The PDK used here is ASAP7 with modified .lib files: the timing, capacitance and power values were changed, while the .lef, .gds and wire RC files are unchanged. All results below are for the modified .lib, and differ from what the original PDK gives.

===== src/rtl/sudoku_pkg.sv =====
// Shared definitions for the Sudoku generator: grid geometry, the tile
// sequencer state encoding and the default backtrack budget.
package sudoku_pkg;

  localparam int GRID_LEN         = 9;
  localparam int NUM_TILES        = GRID_LEN * GRID_LEN;
  localparam int BT_LIMIT_DEFAULT = 4095;

  typedef enum logic [1:0] {
    IDLE = 2'd0,
    WAIT = 2'd1,
    DONE = 2'd2,
    FAIL = 2'd3
  } seq_state_t;

endpackage


===== src/rtl/tile_sequencer.sv =====
// Turn-token owner for the tile chain: grants one tile at a time, moves the
// active index forward/back on that tile's response and reports completion,
// exhaustion or a protocol violation. All outputs come straight from flops.
module tile_sequencer #(
  parameter int NUM_TILES = sudoku_pkg::NUM_TILES,
  parameter int BT_LIMIT  = sudoku_pkg::BT_LIMIT_DEFAULT,
  parameter int BT_W      = $clog2(BT_LIMIT + 1)
) (
  input  logic                         clock,
  input  logic                         reset,
  input  logic                         start,
  input  logic [NUM_TILES-1:0]         passfwd,
  input  logic [NUM_TILES-1:0]         passbak,
  output logic [NUM_TILES-1:0]         myturn,
  output logic [$clog2(NUM_TILES)-1:0] index,
  output logic [BT_W-1:0]              backtracks,
  output logic                         busy,
  output logic                         done,
  output logic                         failed,
  output logic                         protoerr
);
  import sudoku_pkg::*;

  localparam int IDX_W = $clog2(NUM_TILES);

  seq_state_t           state_q, state_d;
  logic [IDX_W-1:0]     index_q, index_d;
  logic [BT_W-1:0]      bt_q, bt_d;
  logic [BT_W-1:0]      bt_inc;
  logic [NUM_TILES-1:0] myturn_q, myturn_d;
  logic                 busy_q, busy_d;
  logic                 done_q, done_d;
  logic                 failed_q, failed_d;
  logic                 proto_q, proto_d;
  logic                 grant_d;

  // Per-tile decode of the active index, used both to qualify responses
  // and to steer the next one-hot grant.
  logic [NUM_TILES-1:0] cur_sel;
  logic                 fwd_hit, bak_hit, stray;

  genvar gi;
  generate
    for (gi = 0; gi < NUM_TILES; gi++) begin : g_tile
      assign cur_sel[gi]  = (index_q == IDX_W'(gi));
      assign myturn_d[gi] = grant_d & (index_d == IDX_W'(gi));
    end
  endgenerate

  assign fwd_hit = |(passfwd & cur_sel);
  assign bak_hit = |(passbak & cur_sel);
  assign stray   = |((passfwd | passbak) & ~cur_sel);
  assign bt_inc  = bt_q + BT_W'(1);

  // Next-state, index/counter update and flag logic for the sequencer FSM.
  always_comb begin
    state_d  = state_q;
    index_d  = index_q;
    bt_d     = bt_q;
    done_d   = done_q;
    failed_d = failed_q;
    proto_d  = proto_q;
    grant_d  = 1'b0;

    unique case (state_q)
      WAIT: begin
        if (stray || (fwd_hit && bak_hit)) begin
          state_d  = FAIL;
          failed_d = 1'b1;
          proto_d  = 1'b1;
        end else if (fwd_hit) begin
          if (index_q == IDX_W'(NUM_TILES - 1)) begin
            state_d = DONE;
            done_d  = 1'b1;
          end else begin
            index_d = index_q + IDX_W'(1);
            grant_d = 1'b1;
          end
        end else if (bak_hit) begin
          if (index_q == '0) begin
            state_d  = FAIL;
            failed_d = 1'b1;
          end else begin
            // Hitting the budget terminates the run, so the counter can
            // never step past BT_LIMIT.
            bt_d = bt_inc;
            if (bt_inc == BT_W'(BT_LIMIT)) begin
              state_d  = FAIL;
              failed_d = 1'b1;
            end else begin
              index_d = index_q - IDX_W'(1);
              grant_d = 1'b1;
            end
          end
        end
      end
      default: begin
        // IDLE, DONE and FAIL all accept a fresh start; pass inputs ignored.
        if (start) begin
          state_d  = WAIT;
          index_d  = '0;
          bt_d     = '0;
          done_d   = 1'b0;
          failed_d = 1'b0;
          proto_d  = 1'b0;
          grant_d  = 1'b1;
        end
      end
    endcase

    busy_d = (state_d == WAIT);
  end

  // State and output registers; reset drops any in-flight grant at once.
  always_ff @(posedge clock or posedge reset) begin
    if (reset) begin
      state_q  <= IDLE;
      index_q  <= '0;
      bt_q     <= '0;
      myturn_q <= '0;
      busy_q   <= 1'b0;
      done_q   <= 1'b0;
      failed_q <= 1'b0;
      proto_q  <= 1'b0;
    end else begin
      state_q  <= state_d;
      index_q  <= index_d;
      bt_q     <= bt_d;
      myturn_q <= myturn_d;
      busy_q   <= busy_d;
      done_q   <= done_d;
      failed_q <= failed_d;
      proto_q  <= proto_d;
    end
  end

  assign myturn     = myturn_q;
  assign index      = index_q;
  assign backtracks = bt_q;
  assign busy       = busy_q;
  assign done       = done_q;
  assign failed     = failed_q;
  assign protoerr   = proto_q;

endmodule


===== config.mk =====
export PLATFORM = asap7
export DESIGN_NAME = tile_sequencer
export DESIGN_NICKNAME = d
export VERILOG_FILES = /design/src/rtl/sudoku_pkg.sv /design/src/rtl/tile_sequencer.sv
export SDC_FILE = /design/constraint.sdc
export NUM_CORES = 1
export LEC_CHECK = 0
export BC_NLDM_LIB_FILES = /design/modified/asap7sc7p5t_AO_RVT_FF_nldm_211120.lib /design/modified/asap7sc7p5t_INVBUF_RVT_FF_nldm_220122.lib /design/modified/asap7sc7p5t_OA_RVT_FF_nldm_211120.lib /design/modified/asap7sc7p5t_SIMPLE_RVT_FF_nldm_211120.lib /design/modified/asap7sc7p5t_SEQ_RVT_FF_nldm_220123.lib
export BUFFER_PORTS_ARGS = -buffer_cell BUFx2_ASAP7_75t_R
export CAP_MARGIN = 15
export CORE_UTILIZATION = 40
export CORNER = BC
export CTS_CLUSTER_SIZE = 16
export DETAILED_ROUTE_END_ITERATION = 16
export PLACE_DENSITY_LB_ADDON = 0.12
export SLEW_MARGIN = 20
export SYNTH_ARGS = -nofsm -noshare
export SYNTH_HDL_FRONTEND = slang
export SYNTH_SLANG_ARGS = --single-unit

===== constraint.sdc =====
# times in ps, capacitances in fF
create_clock -name clock -period 480 [get_ports clock]
set_clock_uncertainty 10 [all_clocks]
set_input_delay 24 -clock clock [delete_from_list [all_inputs] [get_ports clock]]
set_output_delay 24 -clock clock [all_outputs]
set_load 3 [all_outputs]

===== asap7_excerpts/config.mk =====
# Some lines of asap7/config.mk
# The design's config.mk overrides what is set with ?=.
export DONT_USE_CELLS          = *x1p*_ASAP7* *xp*_ASAP7*
export DONT_USE_CELLS          += SDF* ICG*
export IO_PLACER_H             ?= M4
export IO_PLACER_V             ?= M5
export PLACE_DENSITY ?= 0.60
export MIN_ROUTING_LAYER       ?= M2
export MIN_CLK_ROUTING_LAYER   ?= M4
export MAX_ROUTING_LAYER       ?= M7

===== asap7_excerpts/tech.lef =====
# Some lines of asap7/lef/asap7_tech_1x_201209.lef
LAYER M2
  TYPE ROUTING ;
  DIRECTION HORIZONTAL ;
  WIDTH 0.018 ;
  PITCH 0.045 0.036 ;
END M2
LAYER M3
  TYPE ROUTING ;
  DIRECTION VERTICAL ;
  PITCH 0.036 ;
  WIDTH 0.018 ;
END M3
LAYER M4
  TYPE ROUTING ;
  DIRECTION HORIZONTAL ;
  PITCH 0.048 ;
  WIDTH 0.024 ;
END M4
LAYER M5
  TYPE ROUTING ;
  DIRECTION VERTICAL ;
  PITCH 0.048 ;
  WIDTH 0.024 ;
END M5
LAYER M6
  TYPE ROUTING ;
  DIRECTION HORIZONTAL ;
  PITCH 0.064 ;
  WIDTH 0.032 ;
END M6
LAYER M7
  TYPE ROUTING ;
  DIRECTION VERTICAL ;
  PITCH 0.064 ;
  WIDTH 0.032 ;
  TYPE ROUTING ;
  DIRECTION VERTICAL ;
END M7
# Some lines of asap7/lef/asap7sc7p5t_28_R_1x_220121a.lef
SITE asap7sc7p5t
  CLASS CORE ;
  SIZE 0.054 BY 0.270 ;
END asap7sc7p5t

===== asap7_excerpts/setRC.tcl =====
# Some lines of asap7/setRC.tcl
# kohm/um and fF/um, for estimates until the routed wires are extracted.
set_layer_rc -layer M2 -resistance 4.62311E-02 -capacitance 1.84542E-01
set_layer_rc -layer M3 -resistance 3.63251E-02 -capacitance 1.53955E-01
set_layer_rc -layer M4 -resistance 2.03083E-02 -capacitance 1.89434E-01
set_layer_rc -layer M5 -resistance 1.93005E-02 -capacitance 1.71593E-01
set_layer_rc -layer M6 -resistance 1.18619E-02 -capacitance 1.76146E-01
set_layer_rc -layer M7 -resistance 1.25311E-02 -capacitance 1.47030E-01
set_wire_rc -signal -resistance 3.23151E-02 -capacitance 1.73323E-01
set_wire_rc -clock -resistance 5.13971E-02 -capacitance 1.44549E-01

===== asap7_excerpts/modified/cells.lib =====
/* modified .lib (not the original values) */
/* Excerpt of the modified library that the flow read. Cells: for some kinds of gate, the type with
   the most instances after synthesis of run 1. Some cells of the worst setup path after synthesis
   of run 1 are included. Delay tables are given for some arcs of that path, cut to the rows and
   columns near its slews and loads. Where several tables fit an arc's edges, the slowest sets its
   delay; tables that set no delay on this path are left out. The other tables are samples, cut to
   their first index points. Units and nominal conditions, the same in each file, are given once.
   Everything else is left out. */
/* /design/modified/asap7sc7p5t_AO_RVT_FF_nldm_211120.lib (modified) */
library (asap7sc7p5t_AO_RVT_FF_nldm_211120) {
  delay_model : table_lookup;
  capacitive_load_unit (1,ff);
  leakage_power_unit : "1pW";
  time_unit : "1ps";
  voltage_unit : "1V";
  nom_voltage : 0.77;
  lu_table_template (delay_template_7x7_x1) {
    variable_1 : input_net_transition;
    variable_2 : total_output_net_capacitance;
  }
  power_lut_template (power_template_7x7_x1) {
    variable_1 : input_transition_time;
    variable_2 : total_output_net_capacitance;
  }
  cell (AO33x2_ASAP7_75t_R) {
    area : 0.1458;
    leakage_power () {
      value : 139.956;
    }
    pin (Y) {
      direction : output;
      function : "(A1 * A2 * A3) + (B1 * B2 * B3)";
      timing () {
        related_pin : "A1";
        timing_sense : positive_unate;
        timing_type : combinational;
        cell_rise (delay_template_7x7_x1) {
          index_1 ("5, 10");
          index_2 ("1.44, 2.88");
          values ( \
            "19.6354, 22.4807", \
            "20.7821, 23.6298" \
          );
        }
      }
      internal_power () {
        related_pin : "B3";
        when : "(!A1 * !A2 * !A3 * B1 * B2)";
        rise_power (power_template_7x7_x1) {
          index_1 ("5, 10");
          index_2 ("1.44, 2.88");
          values ( \
            "0.301441, 0.308667", \
            "0.296534, 0.303362" \
          );
        }
      }
    }
    pin (A1) {
      direction : input;
      capacitance : 0.709608;
    }
    pin (A2) {
      direction : input;
      capacitance : 0.625911;
    }
    pin (A3) {
      direction : input;
      capacitance : 0.669353;
    }
    pin (B1) {
      direction : input;
      capacitance : 0.753169;
    }
    pin (B2) {
      direction : input;
      capacitance : 0.67742;
    }
    pin (B3) {
      direction : input;
      capacitance : 0.705216;
    }
  }
}
/* /design/modified/asap7sc7p5t_INVBUF_RVT_FF_nldm_220122.lib (modified) */
library (asap7sc7p5t_INVBUF_RVT_FF_nldm_211120) {
  lu_table_template (delay_template_7x7_x1) {
    variable_1 : input_net_transition;
    variable_2 : total_output_net_capacitance;
  }
  cell (BUFx2_ASAP7_75t_R) {
    area : 0.0729;
    leakage_power () {
      value : 67.8433;
    }
    pin (Y) {
      direction : output;
      function : "A";
    }
    pin (A) {
      direction : input;
      capacitance : 0.582812;
    }
  }
  cell (BUFx6f_ASAP7_75t_R) {
    area : 0.1458;
    pin (Y) {
      direction : output;
      function : "A";
      timing () {
        related_pin : "A";
        timing_sense : positive_unate;
        timing_type : combinational;
        cell_rise (delay_template_7x7_x1) {
          index_1 ("5, 10, 20");
          index_2 ("5.76, 11.52");
          values ( \
            "13.3934, 16.4484", \
            "15.0231, 18.0516", \
            "17.6801, 20.7217" \
          );
        }
      }
    }
    pin (A) {
      direction : input;
      capacitance : 1.34649;
    }
  }
  cell (INVx1_ASAP7_75t_R) {
    area : 0.04374;
    leakage_power () {
      value : 39.4656;
    }
    pin (Y) {
      direction : output;
      function : "!A";
      timing () {
        related_pin : "A";
        timing_sense : negative_unate;
        timing_type : combinational;
        cell_rise (delay_template_7x7_x1) {
          index_1 ("5, 10");
          index_2 ("0.72, 1.44");
          values ( \
            "3.60364, 4.97388", \
            "4.62915, 6.14069" \
          );
        }
      }
    }
    pin (A) {
      direction : input;
      capacitance : 0.608507;
    }
  }
}
/* /design/modified/asap7sc7p5t_OA_RVT_FF_nldm_211120.lib (modified) */
library (asap7sc7p5t_OA_RVT_FF_nldm_211120) {
  lu_table_template (delay_template_7x7_x1) {
    variable_1 : input_net_transition;
    variable_2 : total_output_net_capacitance;
  }
  power_lut_template (power_template_7x7_x1) {
    variable_1 : input_transition_time;
    variable_2 : total_output_net_capacitance;
  }
  cell (OA22x2_ASAP7_75t_R) {
    area : 0.1458;
    leakage_power () {
      value : 168.42;
    }
    pin (Y) {
      direction : output;
      function : "(A1 * B1) + (A1 * B2) + (A2 * B1) + (A2 * B2)";
      internal_power () {
        related_pin : "B2";
        when : "(!A1 * A2 * !B1)";
        rise_power (power_template_7x7_x1) {
          index_1 ("5, 10, 20");
          index_2 ("1.44, 2.88");
          values ( \
            "0.167986, 0.175359", \
            "0.163493, 0.170575", \
            "0.159569, 0.163121" \
          );
        }
      }
    }
    pin (A1) {
      direction : input;
      capacitance : 0.574165;
    }
    pin (A2) {
      direction : input;
      capacitance : 0.610616;
    }
    pin (B1) {
      direction : input;
      capacitance : 0.529411;
    }
    pin (B2) {
      direction : input;
      capacitance : 0.581114;
    }
  }
  cell (OAI22x1_ASAP7_75t_R) {
    area : 0.1458;
    pin (Y) {
      direction : output;
      function : "(!A1 * !A2) + (!B1 * !B2)";
      timing () {
        related_pin : "A2";
        timing_sense : negative_unate;
        timing_type : combinational;
        when : "(!A1 * B1 * !B2)";
        cell_rise (delay_template_7x7_x1) {
          index_1 ("5, 10");
          index_2 ("5.76, 11.52, 23.04");
          values ( \
            "20.3363, 34.7606, 63.3378", \
            "21.8052, 36.2312, 64.8022" \
          );
        }
      }
    }
    pin (A1) {
      direction : input;
      capacitance : 1.12578;
    }
    pin (A2) {
      direction : input;
      capacitance : 1.25508;
    }
    pin (B1) {
      direction : input;
      capacitance : 1.03813;
    }
    pin (B2) {
      direction : input;
      capacitance : 1.1743;
    }
  }
}
/* /design/modified/asap7sc7p5t_SIMPLE_RVT_FF_nldm_211120.lib (modified) */
library (asap7sc7p5t_SIMPLE_RVT_FF_nldm_250407) {
  lu_table_template (delay_template_7x7) {
    variable_1 : input_net_transition;
    variable_2 : total_output_net_capacitance;
  }
  cell (AND2x4_ASAP7_75t_R) {
    area : 0.1458;
    pin (Y) {
      direction : output;
      function : "(A * B)";
      timing () {
        related_pin : "B";
        timing_sense : positive_unate;
        timing_type : combinational;
        cell_rise (delay_template_7x7) {
          index_1 ("5, 10, 20");
          index_2 ("2.88, 5.76, 11.52");
          values ( \
            "12.0823, 14.2289, 17.9404", \
            "13.3354, 15.4786, 19.19", \
            "15.5527, 17.7085, 21.4187" \
          );
        }
      }
    }
    pin (A) {
      direction : input;
      capacitance : 1.02674;
    }
    pin (B) {
      direction : input;
      capacitance : 0.989443;
    }
  }
  cell (AND3x1_ASAP7_75t_R) {
    area : 0.08748;
    cell_leakage_power : 112.199;
    leakage_power () {
      value : 112.199;
    }
    pin (Y) {
      direction : output;
      function : "(A * B * C)";
    }
    pin (A) {
      direction : input;
      capacitance : 0.594523;
    }
    pin (B) {
      direction : input;
      capacitance : 0.557327;
    }
    pin (C) {
      direction : input;
      capacitance : 0.587329;
    }
  }
  cell (NAND2x1_ASAP7_75t_R) {
    area : 0.08748;
    cell_leakage_power : 65.7205;
    leakage_power () {
      value : 65.7205;
    }
    pin (Y) {
      direction : output;
      function : "(!A) + (!B)";
      timing () {
        related_pin : "A";
        timing_sense : negative_unate;
        timing_type : combinational;
        cell_rise (delay_template_7x7) {
          index_1 ("5, 10");
          index_2 ("0.72, 1.44");
          values ( \
            "8.29779, 10.4402", \
            "10.0516, 12.2068" \
          );
        }
      }
    }
    pin (A) {
      direction : input;
      capacitance : 1.00345;
    }
    pin (B) {
      direction : input;
      capacitance : 1.00491;
    }
  }
  cell (NOR2x1_ASAP7_75t_R) {
    area : 0.08748;
    cell_leakage_power : 63.3046;
    leakage_power () {
      value : 63.3046;
    }
    pin (Y) {
      direction : output;
      function : "(!A * !B)";
      timing () {
        related_pin : "A";
        timing_sense : negative_unate;
        timing_type : combinational;
        cell_rise (delay_template_7x7) {
          index_1 ("5, 10, 20");
          index_2 ("0.72, 1.44");
          values ( \
            "5.69748, 7.28375", \
            "6.72087, 8.35777", \
            "8.03932, 9.99096" \
          );
        }
      }
    }
    pin (A) {
      direction : input;
      capacitance : 1.20928;
    }
    pin (B) {
      direction : input;
      capacitance : 1.22565;
    }
  }
  cell (OR3x1_ASAP7_75t_R) {
    area : 0.08748;
    pin (Y) {
      direction : output;
      function : "(A) + (B) + (C)";
      timing () {
        related_pin : "B";
        timing_sense : positive_unate;
        timing_type : combinational;
        cell_fall (delay_template_7x7) {
          index_1 ("5, 10, 20, 40");
          index_2 ("2.88, 5.76, 11.52");
          values ( \
            "22.3941, 28.7458, 40.5098", \
            "23.2937, 29.6546, 41.4204", \
            "25.1917, 31.5527, 43.3204", \
            "28.405, 34.8811, 46.7149" \
          );
        }
      }
    }
    pin (A) {
      direction : input;
      capacitance : 0.843267;
    }
    pin (B) {
      direction : input;
      capacitance : 0.791011;
    }
    pin (C) {
      direction : input;
      capacitance : 0.833686;
    }
  }
  cell (OR4x1_ASAP7_75t_R) {
    area : 0.10206;
    cell_leakage_power : 86.7284;
    leakage_power () {
      value : 86.7284;
    }
    pin (Y) {
      direction : output;
      function : "(A) + (B) + (C) + (D)";
    }
    pin (A) {
      direction : input;
      capacitance : 0.84744;
    }
    pin (B) {
      direction : input;
      capacitance : 0.791602;
    }
    pin (C) {
      direction : input;
      capacitance : 0.789911;
    }
    pin (D) {
      direction : input;
      capacitance : 0.813271;
    }
  }
  cell (TIEHIx1_ASAP7_75t_R) {
    area : 0.04374;
    cell_leakage_power : 0.735119;
    leakage_power () {
      value : 0.735119;
    }
    pin (H) {
      direction : output;
      function : "1";
    }
  }
  cell (XNOR2x2_ASAP7_75t_R) {
    area : 0.16038;
    cell_leakage_power : 243.897;
    leakage_power () {
      value : 243.897;
    }
    pin (Y) {
      direction : output;
      function : "(A * B) + (!A * !B)";
      timing () {
        related_pin : "A";
        timing_sense : non_unate;
        timing_type : combinational;
        cell_rise (delay_template_7x7) {
          index_1 ("5, 10");
          index_2 ("1.44, 2.88, 5.76");
          values ( \
            "14.9294, 16.5619, 19.4929", \
            "15.7613, 17.3977, 20.3257" \
          );
        }
      }
    }
    pin (A) {
      direction : input;
      capacitance : 1.37444;
    }
    pin (B) {
      direction : input;
      capacitance : 1.28821;
    }
  }
}
/* /design/modified/asap7sc7p5t_SEQ_RVT_FF_nldm_220123.lib (modified) */
library (asap7sc7p5t_SEQ_RVT_FF_nldm_220123) {
  lu_table_template (delay_template_7x7) {
    variable_1 : input_net_transition;
    variable_2 : total_output_net_capacitance;
  }
  power_lut_template (passive_power_template_7x1) {
    variable_1 : input_transition_time;
  }
  cell (DFFASRHQNx1_ASAP7_75t_R) {
    area : 0.37908;
    leakage_power () {
      value : 303.167;
    }
    pin (QN) {
      direction : output;
      function : "IQN";
      timing () {
        related_pin : "CLK";
        timing_sense : non_unate;
        timing_type : rising_edge;
        cell_fall (delay_template_7x7) {
          index_1 ("5, 10");
          index_2 ("2.88, 5.76");
          values ( \
            "38.808, 46.8036", \
            "40.0844, 48.0777" \
          );
        }
      }
    }
    pin (CLK) {
      direction : input;
      capacitance : 0.659129;
      internal_power () {
        when : "(!D * !RESETN * !SETN * !QN)";
        rise_power (passive_power_template_7x1) {
          index_1 ("5, 10");
          values ( \
            "0.317775, 0.313177" \
          );
        }
      }
    }
    pin (D) {
      direction : input;
      capacitance : 0.816692;
    }
    pin (RESETN) {
      direction : input;
      capacitance : 1.05181;
    }
    pin (SETN) {
      direction : input;
      capacitance : 1.52544;
    }
    ff (IQN,IQNN) {
      clear : "!SETN";
      clocked_on : "CLK";
      next_state : "!D";
      preset : "!RESETN";
    }
  }
}

Results with the modified .lib:
== Cells and area after synthesis of run 1, for the excerpt's cell types ==
{| class="wikitable"
|+ Instances and area
! cell type !! number !! area of all instances (sq um)
|-
| INVx1 || 115 || 5.030
|-
| DFFASRHQNx1 || 106 || 40.182
|-
| OA22x2 || 83 || 12.101
|-
| AND3x1 || 52 || 4.549
|-
| AND2x4 || 51 || 7.436
|-
| OR4x1 || 49 || 5.001
|-
| AO33x2 || 36 || 5.249
|-
| BUFx2 || 27 || 1.968
|-
| OR3x1 || 25 || 2.187
|-
| NAND2x1 || 22 || 1.925
|-
| NOR2x1 || 14 || 1.225
|-
| BUFx6f || 12 || 1.750
|-
| OAI22x1 || 2 || 0.292
|-
| XNOR2x2 || 1 || 0.160
|-
| TIEHIx1 || 1 || 0.044
|-
| types not in the excerpt (33) || 247 || 27.031
|-
| all cells || 843 || 116.130
|}

== Worst setup path after synthesis of run 1, arc by arc ==
Ideal clock, no wire load.

* Path kind: register -> register
* Clock arrival at the launching flip-flop: 0.0 ps

{| class="wikitable"
|+ Arc by arc
! cell type !! pins !! transitions !! slew at the input (ps) !! fanout !! load capacitance (fF) !! cell delay (ps)
|-
| DFFASRHQNx1 || CLK -> QN || rise -> fall || 0.0 || 5 || 5.55 || 44.9
|-
| BUFx4f || A -> Y || fall -> fall || 32.7 || 10 || 8.30 || 25.4
|-
| OR3x1 || B -> Y || fall -> fall || 15.0 || 7 || 3.92 || 26.5
|-
| BUFx3 || A -> Y || fall -> fall || 20.7 || 10 || 5.38 || 21.9
|-
| OA22x2 || B1 -> Y || fall -> fall || 13.0 || 1 || 0.81 || 19.2
|-
| OR4x1 || D -> Y || fall -> fall || 7.0 || 1 || 0.73 || 22.2
|-
| OR5x1 || A -> Y || fall -> fall || 8.6 || 1 || 0.81 || 22.3
|-
| OR4x1 || D -> Y || fall -> fall || 10.2 || 2 || 1.58 || 25.5
|-
| OR4x2 || C -> Y || fall -> fall || 12.4 || 4 || 4.84 || 33.8
|-
| OR2x6 || A -> Y || fall -> fall || 18.0 || 6 || 5.61 || 20.6
|-
| OA21x2 || A1 -> Y || fall -> fall || 9.1 || 1 || 1.25 || 17.2
|-
| OAI22x1 || A2 -> Y || fall -> rise || 7.5 || 7 || 12.38 || 37.6
|-
| AND3x4 || B -> Y || rise -> rise || 78.2 || 7 || 4.49 || 28.1
|-
| BUFx6f || A -> Y || rise -> rise || 12.2 || 10 || 9.88 || 17.8
|-
| AND2x4 || B -> Y || rise -> rise || 13.9 || 1 || 0.82 || 12.7
|}

* Arrival: 375.8 ps
* Data required time: 457.9 ps
* Path slack: 82.1 ps

Results with the modified .lib:
==> results.md, run 1 <==
- Status: finished clean
- Synthesized area per cell: around 0.14 µm²
- First-pass GRT wire length: between 5000 and 6000 µm
- ANT cells: 0
- P per Cell Area: 3970 nW/µm²
- Largest family of logic cells by synthesized area: simple AND/OR/NAND/NOR gates
- Crit path max-delay cell type: DFFASRHQNx1
- Cell family with most CP delay: simple AND/OR/NAND/NOR gates
- Cell Rows: just over 60
- Worst-path cell chain: BUFx3 > AND4x1 > AO33x2 > OR5x1 > OR4x1 > OR3x2 > BUFx3 > OR5x1 > AOI21x1 > NOR3x1 > INVx1 > AND3x4 > AND2x2
- Relative slew slack: 71.6%
- Number of global-route vias before repair: approximately 9800
- Routed length per instance: between 3 and 4 µm
- HP Start: passfwd[63]
- Peak VDD IR: around 0.0017 V
- Gpl congestion: 0.679
- WHS Path Cells: 6
- Via density: 8.36
- Synth unique cells: between 40 and 50
- DRC violations left: 0
- XOR/XNOR Fraction of Synth Area: 0.276%
- Share of cells above drive strength 1: about 50%
- H-tree levels: 3
- Post-Place Cell Area: approximately 140 µm²
- DRT iter0 DRCs: between 400 and 500
- R2r setup slk: between 6 and 7 ps
- Die Width: between 15 and 20 µm
- Top FF cell, synth: DFFASRHQNx1
- ANT nets after route: 0
- Clock buffer count from CTS: 9
- IO buf count: between 200 and 300
- Ports: 269
- CTS Sinks: about 110
- CTS clock-pin slew for the worst setup and hold paths: between 30 and 40 ps
- R2R Path End: myturn[61]
- Worst Path Buf+Inv: 3
- Leak: 106 nW
- Final min period: between 400 and 500 ps
- Power, Total: 0.577 mW
- Hold path endpoint: myturn[80]
- CP endpoint kind: flip-flop
- Synth-to-Final Area Change: 25.0%
- GR Overflow Total: 0
- Clk Latency, worst-skew pair: about 58 ps
- R2R depth: 13
- Total routed wirelength: around 4100 µm
- Crit Path Class: reg -> reg
- Slew of the pin with the lowest slew margin: slightly above 90 ps
- Longest Clk Path Bufs: 2
- Final setup violating endpoints: 0
- Die span in y: ~19 µm
- Synth Cell Area: ~120 µm²
- Post-synth ARST share: 100%
- CTS tree: built
- Max incr delay on CP: approximately 55 ps
- Largest net degree at the start of global routing: 34
- Compound-Gate Fraction of Synth Area: approximately a quarter
- Die area: approximately 360 µm²
- Setup total negative slack: 0 ps
- Warnings, synthesis: 1
- Nets: about 1400
- Final hold viol count: 0
- Simple-Gate Fraction of Synth Area: between 30 and 40%
- Core box area: 285 µm²
- # fillers: ~1600
- Sequential element share of the synthesized area: about a third
- Cells after Synth: 843
- Flops & latches, synth: 106
- Worst r2r src: index[0]
- Vias: between 10000 and 15000
- Tcrit/Tclk final: a little over nine tenths
- Max FO, Critical Path: 19
- Starting Density: around two fifths
- CTS root buffer: BUFx4
- Crit path DAT: 509 ps
- Min-delay worst type: in -> reg
- HPWL after DPL: roughly 3200 µm
- CP Launch Type: flip-flop
- Max Cap Viol: 0
- Max Slew Vio Count: 0
- First drt pass iteration count: 4
- CP Data Required Time: 516 ps
- Unrepaired setup endpoints after global routing: no
- Fmax: 2110 MHz
- Adder-cell share of the synthesized area: 0%
- Total GRT Usage: about an eighth
- Final Cell Area: 145 µm²
==> power by group <==
part / switching [mW] / total, mW / internal [mW]
Clock: 0.168 / 0.234 / 0.0665
Sequential: 0.00587 / 0.193 / 0.188
Combinational: 0.0874 / 0.149 / 0.0614
Total: 0.261 / 0.577 / 0.315
==> layer usage <==
metal	wire length, µm	global-route usage, %	up-vias
M4	716	7.13	274
M2	1290	28.4	5789
M6	10	0	0
M7	0	0	-
M5	294	5.91	12
M3	1770	23.6	1362
M1	-	-	3758
==> placed cells by master, fill, tap and decap left out, types with 22 or more instances in the layout <==
| cell | instances |
|---|---|
| BUFx2 | 280 |
| BUFx3 | 24 |
| OR3x1 | 25 |
| AND4x1 | 26 |
| AND2x4 | 51 |
| OA22x2 | 83 |
| OR4x1 | 49 |
| OA21x2 | 28 |
| DFFASRHQNx1 | 106 |
| AND2x2 | 51 |
| AND3x1 | 52 |
| INVx1 | 114 |
| TIEHIx1 | 106 |
| AO33x2 | 36 |
| NAND2x1 | 22 |
==> cells in the mapped netlist, types with 2 or more instances <==
cell / instances / area, µm²
OAI21x1: 9 / 1.05
OA211x2: 8 / 0.933
AOI21x1: 8 / 0.933
BUFx2: 27 / 1.97
INVx2: 4 / 0.233
OR4x1: 49 / 5.00
AND3x1: 52 / 4.55
OA21x2: 28 / 2.86
OAI22x1: 2 / 0.292
NOR3x1: 4 / 0.642
INVx1: 115 / 5.03
AO21x1: 18 / 1.57
AO22x1: 11 / 1.44
AO221x1: 2 / 0.292
OR3x1: 25 / 2.19
NAND3x1: 2 / 0.321
DFFASRHQNx1: 106 / 40.2
AND2x2: 51 / 4.46
AND2x4: 51 / 7.44
BUFx4f: 6 / 0.700
AND4x1: 26 / 2.65
OR5x1: 14 / 1.63
AND5x1: 4 / 0.467
AO32x1: 16 / 1.87
OR2x2: 7 / 0.612
BUFx6f: 12 / 1.75
OA22x2: 83 / 12.1
NOR2x1: 14 / 1.22
NAND2x1: 22 / 1.92
AO33x2: 36 / 5.25
NOR3x2: 3 / 0.875
AND3x4: 2 / 0.408
BUFx3: 11 / 0.962
==> cell families (layout without fill, tap and decap cells) <==
group           after synthesis  after routing
buf+inv                     177            444
simple gates                331            331
other cells                   1            106
xor+xnor                      2              2
flops                       106            106
compound gates              226            226
==> sequential cells by signal, summed over array words and instances (netlist names) <==
signal      cells
busy            1
backtracks     12
myturn         81
failed          1
state_q         2
index           7
protoerr        1
done            1
==> cell type report <==
class,count,area [µm²],share of cell area (%)
multi-input cells,559,64.9,44.7
flip-flops and latches,106,40.2,27.7
repair buffers,308,23.4,16.1
inverters,120,5.35,3.69
tie cells,106,4.64,3.19
well taps,124,3.62,2.49
clock inverters,7,2.10,1.45
clock buffers,9,0.919,0.633
==> stage by stage <==
stage	cells	util, %	setup slack (ps)	hold WS (ps)
6_report	1339	51.0	6.99	5.56
5_1_grt	1339	51.0	3.02	3.84
4_1_cts	1334	50.8	10.7	2.56
3_5_place_dp	1306	49.4	18.6	26.0
3_3_place_gp	1304	49.2	14.9	25.1
2_1_floorplan	948	-	82.1	18.9
==> worst max-delay path by stage <==
stage | cells past startpoint | startpoint | to | slack [ps]
after floorplan | 14 | index[5] | myturn[50] | 82
final | 13 | index[0] | myturn[61] | 7
after detailed placement | 13 | index[0] | myturn[38] | 19
after global routing | 14 | index[0] | myturn[22] | 3
after CTS | 13 | index[2] | myturn[38] | 11
after global placement | 13 | index[2] | myturn[38] | 15
==> worst reg2reg max path: stages, from the launching register on <==
cell	delay, ps
DFFASRHQNx1	55
BUFx3	35
AND4x1	46
AO33x2	46
OR5x1	33
OR4x1	29
OR3x2	37
BUFx3	31
OR5x1	32
AOI21x1	10
NOR3x1	18
INVx1	23
AND3x4	30
AND2x2	25
==> timing repair <==
action                                 in CTS  in global routing
setup buffers                               0                  5
endpoints found under the hold margin      63                  0
setup endpoints to repair                   0                 57
gates resized for setup                     0                  0
hold buffers                               12                  0
No activity file was read; power rests on OpenSTA's default activity.
==> run 2, diff against run 1 <==
==> constraint.sdc (replaced) <==
# times in ps, capacitances in fF
create_clock -name clock -period 610 [get_ports clock]
set_clock_uncertainty 10 [all_clocks]
set_input_delay 61 -clock clock [delete_from_list [all_inputs] [get_ports clock]]
set_output_delay 61 -clock clock [all_outputs]
set_load 3 [all_outputs]
Results with the modified .lib:
==> run 2 against run 1 <==
Effect of this change: critical path type unchanged; wire length is 1.4% lower; sequential power is 21% lower; global-route usage is 0.14 points lower; highest routed layer unchanged; worst hold slack better by 5.6 ps; critical endpoint is now myturn[40]; non-clock buffer count is 35 lower; die area stayed put; combinational power is 23% lower; maximum frequency is 6.7% lower.
==> results.md, run 2 (same netlist as run 1, synthesis figures left out) <==
- Max Cap Viol: 0 (unchanged)
- Synth-to-Final Area Change: 22.8% (was 25.0%)
- Vias: 10900 (was 11200)
- CP endpoint kind: flip-flop (unchanged)
- Ports: 269 (unchanged)
- CP Data Required Time: 654 ps (was 516 ps)
- Slew of the pin with the lowest slew margin: 160 ps (was 91.0 ps)
- Max Slew Vio Count: 0 (unchanged)
- Power, Total: 0.469 mW (was 0.577 mW)
- Die area: 362 µm² (unchanged)
- Max incr delay on CP: 86 ps (was 55 ps)
- IO buf count: 268 (unchanged)
- Switching Fraction: 45.6% (was 45.3%)
- DRC violations left: 0 (unchanged)
- ANT cells: 0 (unchanged)
- Setup Fix Bufs, Post-CTS: 0 (unchanged)
- Peak VDD IR: 0.00166 V (was 0.00174 V)
- Comb power frac: 24.5% (was 25.8%)
- GR Overflow Total: 0 (unchanged)
- Final setup violating endpoints: 0 (unchanged)
- CP Launch Type: flip-flop (unchanged)
- Status: finished clean (unchanged)
- Core box area: 285 µm² (unchanged)
- Final min period: 507 ps (was 473 ps)
- Via density: 8.32 (was 8.36)
- Net Sw Power: 0.214 mW (was 0.261 mW)
- Relative slew slack: 49.9% (was 71.6%)
- Setup total negative slack: 0 ps (unchanged)
- Cell family with most CP delay: simple AND/OR/NAND/NOR gates (unchanged)
- Worst Path Buf+Inv: 0 (was 3)
- Die span in y: 19.0 µm (unchanged)
- Final hold viol count: 0 (unchanged)
- Cell Rows: 62 (unchanged)
- Worst slack at placement: 122 ps (was 18.6 ps)
- ANT nets after route: 0 (unchanged)
- Most frequent cells in the layout: BUFx2, INVx1, DFFASRHQNx1, TIEHIx1, OA22x2 (unchanged)
- Leak: 103 nW (was 106 nW)
- Crit path max-delay cell type: DFFASRHQNx1 (unchanged)
- Longest Clk Path Bufs: 2 (unchanged)
- Clk Latency, worst-skew pair: 59 ps (was 58 ps)
- CTS clock-pin slew for the worst setup and hold paths: 36 ps (was 34 ps)
- HP Start: start (was passfwd[63])
- R2R depth: 12 (was 13)
- WHS Path Cells: 2 (was 6)
- Crit path DAT: 551 ps (was 509 ps)
- CTS resizes: 0 (unchanged)
- Largest register FFs: 81 (unchanged)
- Commonest non-fill, non-tap cell in the layout: BUFx2 (unchanged)
- Clock power frac: 43.0% (was 40.6%)
- Largest net degree at the start of global routing: 40 (was 34)
- Max FO, Critical Path: 24 (was 19)
- Hold_buf cts: 0 (was 12)
- First drt pass iteration count: 6 (was 4)
- CTS tree: built (unchanged)
- CTS Sinks: 106 (unchanged)
- First-pass GRT wire length: 5760 µm (was 5830 µm)
- Total GRT Usage: 13.0% (was 13.1%)
- Unrepaired setup endpoints after global routing: no (unchanged)
- Gpl congestion: 0.681 (was 0.679)
- Starting Density: 40.8% (unchanged)
- Cell mode on critical path: OA21x2
- Nets: 1340 (was 1375)
- CTS root buffer: BUFx4 (unchanged)
- DRT iter0 DRCs: 535 (was 446)
- Die Width: 19.0 µm (unchanged)
- Sequential Power Share: 32.4% (was 33.6%)
- Final worst slack: 103 ps (was 6.99 ps)
- CP startpoint: index[2] (was index[0])
- WP depth: 12 (was 13)
- Tcrit/Tclk final: 83.1% (was 98.5%)
- HPWL after DPL: 3150 µm (was 3210 µm)
- Routed length per instance: 3.09 µm (was 3.05 µm)
- R2r setup slk: 103 ps (was 7 ps)
- Number of global-route vias before repair: 9807 (was 9820)
- # fillers: 1603 (was 1636)
- Share of cells above drive strength 1: 48.6% (was 50.1%)
- P per Cell Area: 3290 nW/µm² (was 3970 nW/µm²)
- Worst-path cell chain: NOR2x1 > AND3x1 > AO33x2 > OR5x1 > OR4x1 > OR3x2 > OA21x2 > OR2x6 > OA21x2 > OAI22x1 > NOR3x2 > AND2x4 (was BUFx3 > AND4x1 > AO33x2 > OR5x1 > OR4x1 > OR3x2 > BUFx3 > OR5x1 > AOI21x1 > NOR3x1 > INVx1 > AND3x4 > AND2x2)
- Fmax: 1970 MHz (was 2110 MHz)
- Clock buffer count from CTS: 9 (unchanged)
- Min-delay worst type: in -> reg (unchanged)
- Crit Path Class: reg -> reg (unchanged)
- Pint: 0.255 mW (was 0.315 mW)
- Worst r2r src: index[2] (was index[0])
- H-tree levels: 3 (unchanged)
- Total routed wirelength: 4020 µm (was 4080 µm)
==> run 2: cell types whose count changed in the layout (fill, tap and decap cells not counted), sizes merged <==
cell     change
BUF         -35
INV          -1
CKINVDC      +1
==> run 2: cell type report <==
cell class	instances	area, µm²	area share, %
clock buffer	9	0.919	0.644
clock inverter	7	2.51	1.76
inverter	120	5.35	3.75
multi-input combinational	559	64.9	45.5
sequential	106	40.2	28.2
tap	124	3.62	2.54
tie	106	4.64	3.25
timing repair buffer	273	20.4	14.3
==> run 2: worst paths after layout <==
path,endpoint
setup / recovery,myturn[40]
hold / removal,state_q[0]
setup reg to reg,myturn[40]
hold reg to reg,backtracks[6]
max in group asynchronous,myturn[64]
min in group asynchronous,backtracks[11]
==> run 2: layer usage <==
metal	vias to the layer above	routed length [µm]	track usage [%]
M1	3688	-	-
M2	5601	1270	28.0
M3	1293	1760	23.9
M4	264	695	6.89
M5	6	287	5.39
M6	0	6	0
M7	-	0	0
==> run 2: power groups by stage <==
| stage | logic, mW | registers (mW) | clock network [mW] |
|---|---|---|---|
| finish | 0.115 | 0.152 | 0.202 |
| global placement | 0.113 | 0.157 | 0 |
| CTS | 0.114 | 0.152 | 0.204 |
| global route | 0.120 | 0.153 | 0.212 |
| detailed placement | 0.114 | 0.157 | 0 |
| floorplan | 0.0724 | 0.157 | 0 |
==> run 2: metrics by stage <==
stage               instances  instance area (µm²)  hold WS (ps)  utilization, %
detailed placement       1287                  139          25.0            48.8
global placement         1285                  138          25.3            48.6
CTS                      1303                  142          1.12            50.0
floorplan                 948                  121          23.6               -
finish                   1304                  143          11.2            50.1
global route             1304                  143          8.68            50.1
==> run 3, diff against run 2 <==
clock period = 468 ps   (was 610 ps; I/O delays follow)
Results with the modified .lib:
==> run 3 against run 2 <==
Effect of this change: worst setup slack worse by 98 ps; first-iteration DRC count is 35% lower; core utilization is 0.45 points higher; via count is 0.42% lower; power is 28% higher; sequential share of layout area is 0.25 points lower; maximum frequency is 9.5% higher; die area stayed put; flip-flop and latch count stayed put; largest power group unchanged; highest routed layer unchanged.
==> results.md, run 3 (same netlist as run 1, synthesis figures left out) <==
- Die area: 362 µm² (unchanged)
- Commonest non-fill, non-tap cell in the layout: BUFx2 (unchanged)
- Leak: 105 nW (was 103 nW)
- DRC violations left: 0 (unchanged)
- Max Slew Vio Count: 0 (unchanged)
- HPWL after DPL: 3210 µm (was 3150 µm)
- Finished Layout Cells: 1327 (was 1304)
- Area of the multi-input gates: 64.9 µm² (unchanged)
- Slew of the pin with the lowest slew margin: 180 ps (was 160 ps)
- Starting Density: 40.8% (unchanged)
- Cell family with most CP delay: simple AND/OR/NAND/NOR gates (unchanged)
- CP endpoint kind: flip-flop (unchanged)
- Net Sw Power: 0.271 mW (was 0.214 mW)
- Seq. cell area: 40.2 µm² (unchanged)
- CP Data Required Time: 512 ps (was 654 ps)
- Relative slew slack: 43.7% (was 49.9%)
- Share of cells above drive strength 1: 49.6% (was 48.6%)
- DP Cell Count: 1306 (was 1287)
- Core box area: 285 µm² (unchanged)
- Finished Core Util: 50.5% (was 50.1%)
- CTS tree: built (unchanged)
- Tcrit/Tclk final: 98.9% (was 83.1%)
- GR Overflow Total: 0 (unchanged)
- Max FO, Critical Path: 16 (was 24)
- Longest Clk Path Bufs: 2 (unchanged)
- CTS clock-pin slew for the worst setup and hold paths: 33 ps (was 36 ps)
- Peak VDD IR: 0.00189 V (was 0.00166 V)
- Largest register FFs: 81 (unchanged)
- Final worst slack: 5.00 ps (was 103 ps)
- Setup total negative slack: 0 ps (unchanged)
- Final min period: 463 ps (was 507 ps)
- Largest net degree at the start of global routing: 61 (was 40)
- Final setup violating endpoints: 0 (unchanged)
- Max incr delay on CP: 57 ps (was 86 ps)
- ANT cells: 0 (unchanged)
- First-pass GRT wire length: 5710 µm (was 5760 µm)
- H-tree levels: 3 (unchanged)
- Number of global-route vias before repair: 9905 (was 9807)
- Clock buffer count from CTS: 9 (unchanged)
- Die span in y: 19.0 µm (unchanged)
- Cell mode on critical path: OR4x1 (was OA21x2)
- Via density: 8.14 (was 8.32)
- # fillers: 1639 (was 1603)
- CTS root buffer: BUFx4 (unchanged)
- DRT iter0 DRCs: 349 (was 535)
- Fmax: 2160 MHz (was 1970 MHz)
- Worst slack at placement: 17.1 ps (was 122 ps)
- Clk Latency, worst-skew pair: 60 ps (was 59 ps)
- Worst Path Buf+Inv: 1 (was 0)
- M3 wire length: 1740 µm (was 1760 µm)
- Max Cap Viol: 0 (unchanged)
- Switching Fraction: 45.3% (was 45.6%)
- Gpl congestion: 0.683 (was 0.681)
- Final hold viol count: 0 (unchanged)
- Die Width: 19.0 µm (unchanged)
- Crit Path Class: reg -> reg (unchanged)
- Unrepaired setup endpoints after global routing: no (unchanged)
- Cell Rows: 62 (unchanged)
- CTS resizes: 0 (unchanged)
- Ports: 269 (unchanged)
- Sequential Power Share: 33.1% (was 32.4%)
- Min-delay worst type: in -> reg (unchanged)
- Crit path max-delay cell type: DFFASRHQNx1 (unchanged)
- Crit path DAT: 507 ps (was 551 ps)
- M4 WL post-DR: 722 µm (was 695 µm)
- Routed length per instance: 3.03 µm (was 3.09 µm)
- CP Launch Type: flip-flop (unchanged)
- Nets: 1363 (was 1340)
- Comb power frac: 24.9% (was 24.5%)
- Worst-path cell chain: BUFx3 > OR3x1 > OA22x2 > OR4x1 > OR5x1 > OR4x1 > OR4x2 > OR2x6 > OA21x2 > OAI22x1 > NOR3x2 > AND2x4 (was NOR2x1 > AND3x1 > AO33x2 > OR5x1 > OR4x1 > OR3x2 > OA21x2 > OR2x6 > OA21x2 > OAI22x1 > NOR3x2 > AND2x4)
- CTS Sinks: 106 (unchanged)
- Clock power frac: 42.0% (was 43.0%)
- ANT nets after route: 0 (unchanged)
- IO buf count: 268 (unchanged)
- First drt pass iteration count: 4 (was 6)
- Total routed wirelength: 4020 µm (about the same)
- Pint: 0.328 mW (was 0.255 mW)
- P per Cell Area: 4170 nW/µm² (was 3290 nW/µm²)
- Total GRT Usage: 12.9% (was 13.0%)
- M2 Wirelength: 1260 µm (was 1270 µm)
- Status: finished clean (unchanged)
- Most frequent cells in the layout: BUFx2, INVx1, DFFASRHQNx1, TIEHIx1, OA22x2 (unchanged)
- Synth-to-Final Area Change: 23.9% (was 22.8%)
- Vias: 10800 (was 10900)
-- run 3: tightest hold or removal path, stage by stage --
cell,delay (ps)
BUFx2,11
BUFx2,16
AO32x1,16
-- run 3: layout make-up --
cell class                 instances  area share [%]
clock buffer                       9           0.639
clock inverter                     7            1.44
inverter                         120            3.72
multi-input combinational        559            45.1
sequential                       106            27.9
tap                              124            2.51
tie                              106            3.22
timing repair buffer             296            15.4
-- run 3: final timing paths --
kind                          startpoint             end  slack [ps]  cells after the start
min in group asynchronous          reset  backtracks[11]          16                      2
min                          passfwd[80]            done           9                      3
max reg2reg                     index[4]       myturn[4]           5                     12
min reg2reg                backtracks[6]   backtracks[6]          26                      1
max                             index[4]       myturn[4]           5                     12
max in group asynchronous          reset      myturn[69]         326                      3
-- run 3: per-stage QoR --
step / power (mW) / hold slack, ps / instance area [µm²]
2_1_floorplan: 0.298 / 23.6 / 121
3_3_place_gp: 0.353 / 25.1 / 140
6_report: 0.599 / 9.12 / 144
5_1_grt: 0.620 / 6.44 / 144
3_5_place_dp: 0.352 / 25.2 / 140
4_1_cts: 0.602 / 8.87 / 144
-- run 3: power groups by stage --
stage / combinational, mW / sequential (mW) / clock [mW]
CTS: 0.148 / 0.198 / 0.255
global placement: 0.148 / 0.205 / 0
finish: 0.149 / 0.198 / 0.251
detailed placement: 0.147 / 0.205 / 0
global route: 0.155 / 0.199 / 0.266
floorplan: 0.0943 / 0.204 / 0
-- run 3: metal layers --
layer	global-route usage, %	share of wire [%]	up-vias
M7	0	0	-
M4	7.41	18	262
M5	5.68	7.3	4
M3	23.4	43	1272
M6	0.138	0.17	0
M1	-	-	3734
M2	27.4	31	5534
-- run 3: timing repair --
item,CTS,global route
endpoints found under the setup margin,0,26
endpoints found under the hold margin,3,0
setup buffers,0,3
hold buffers,2,0
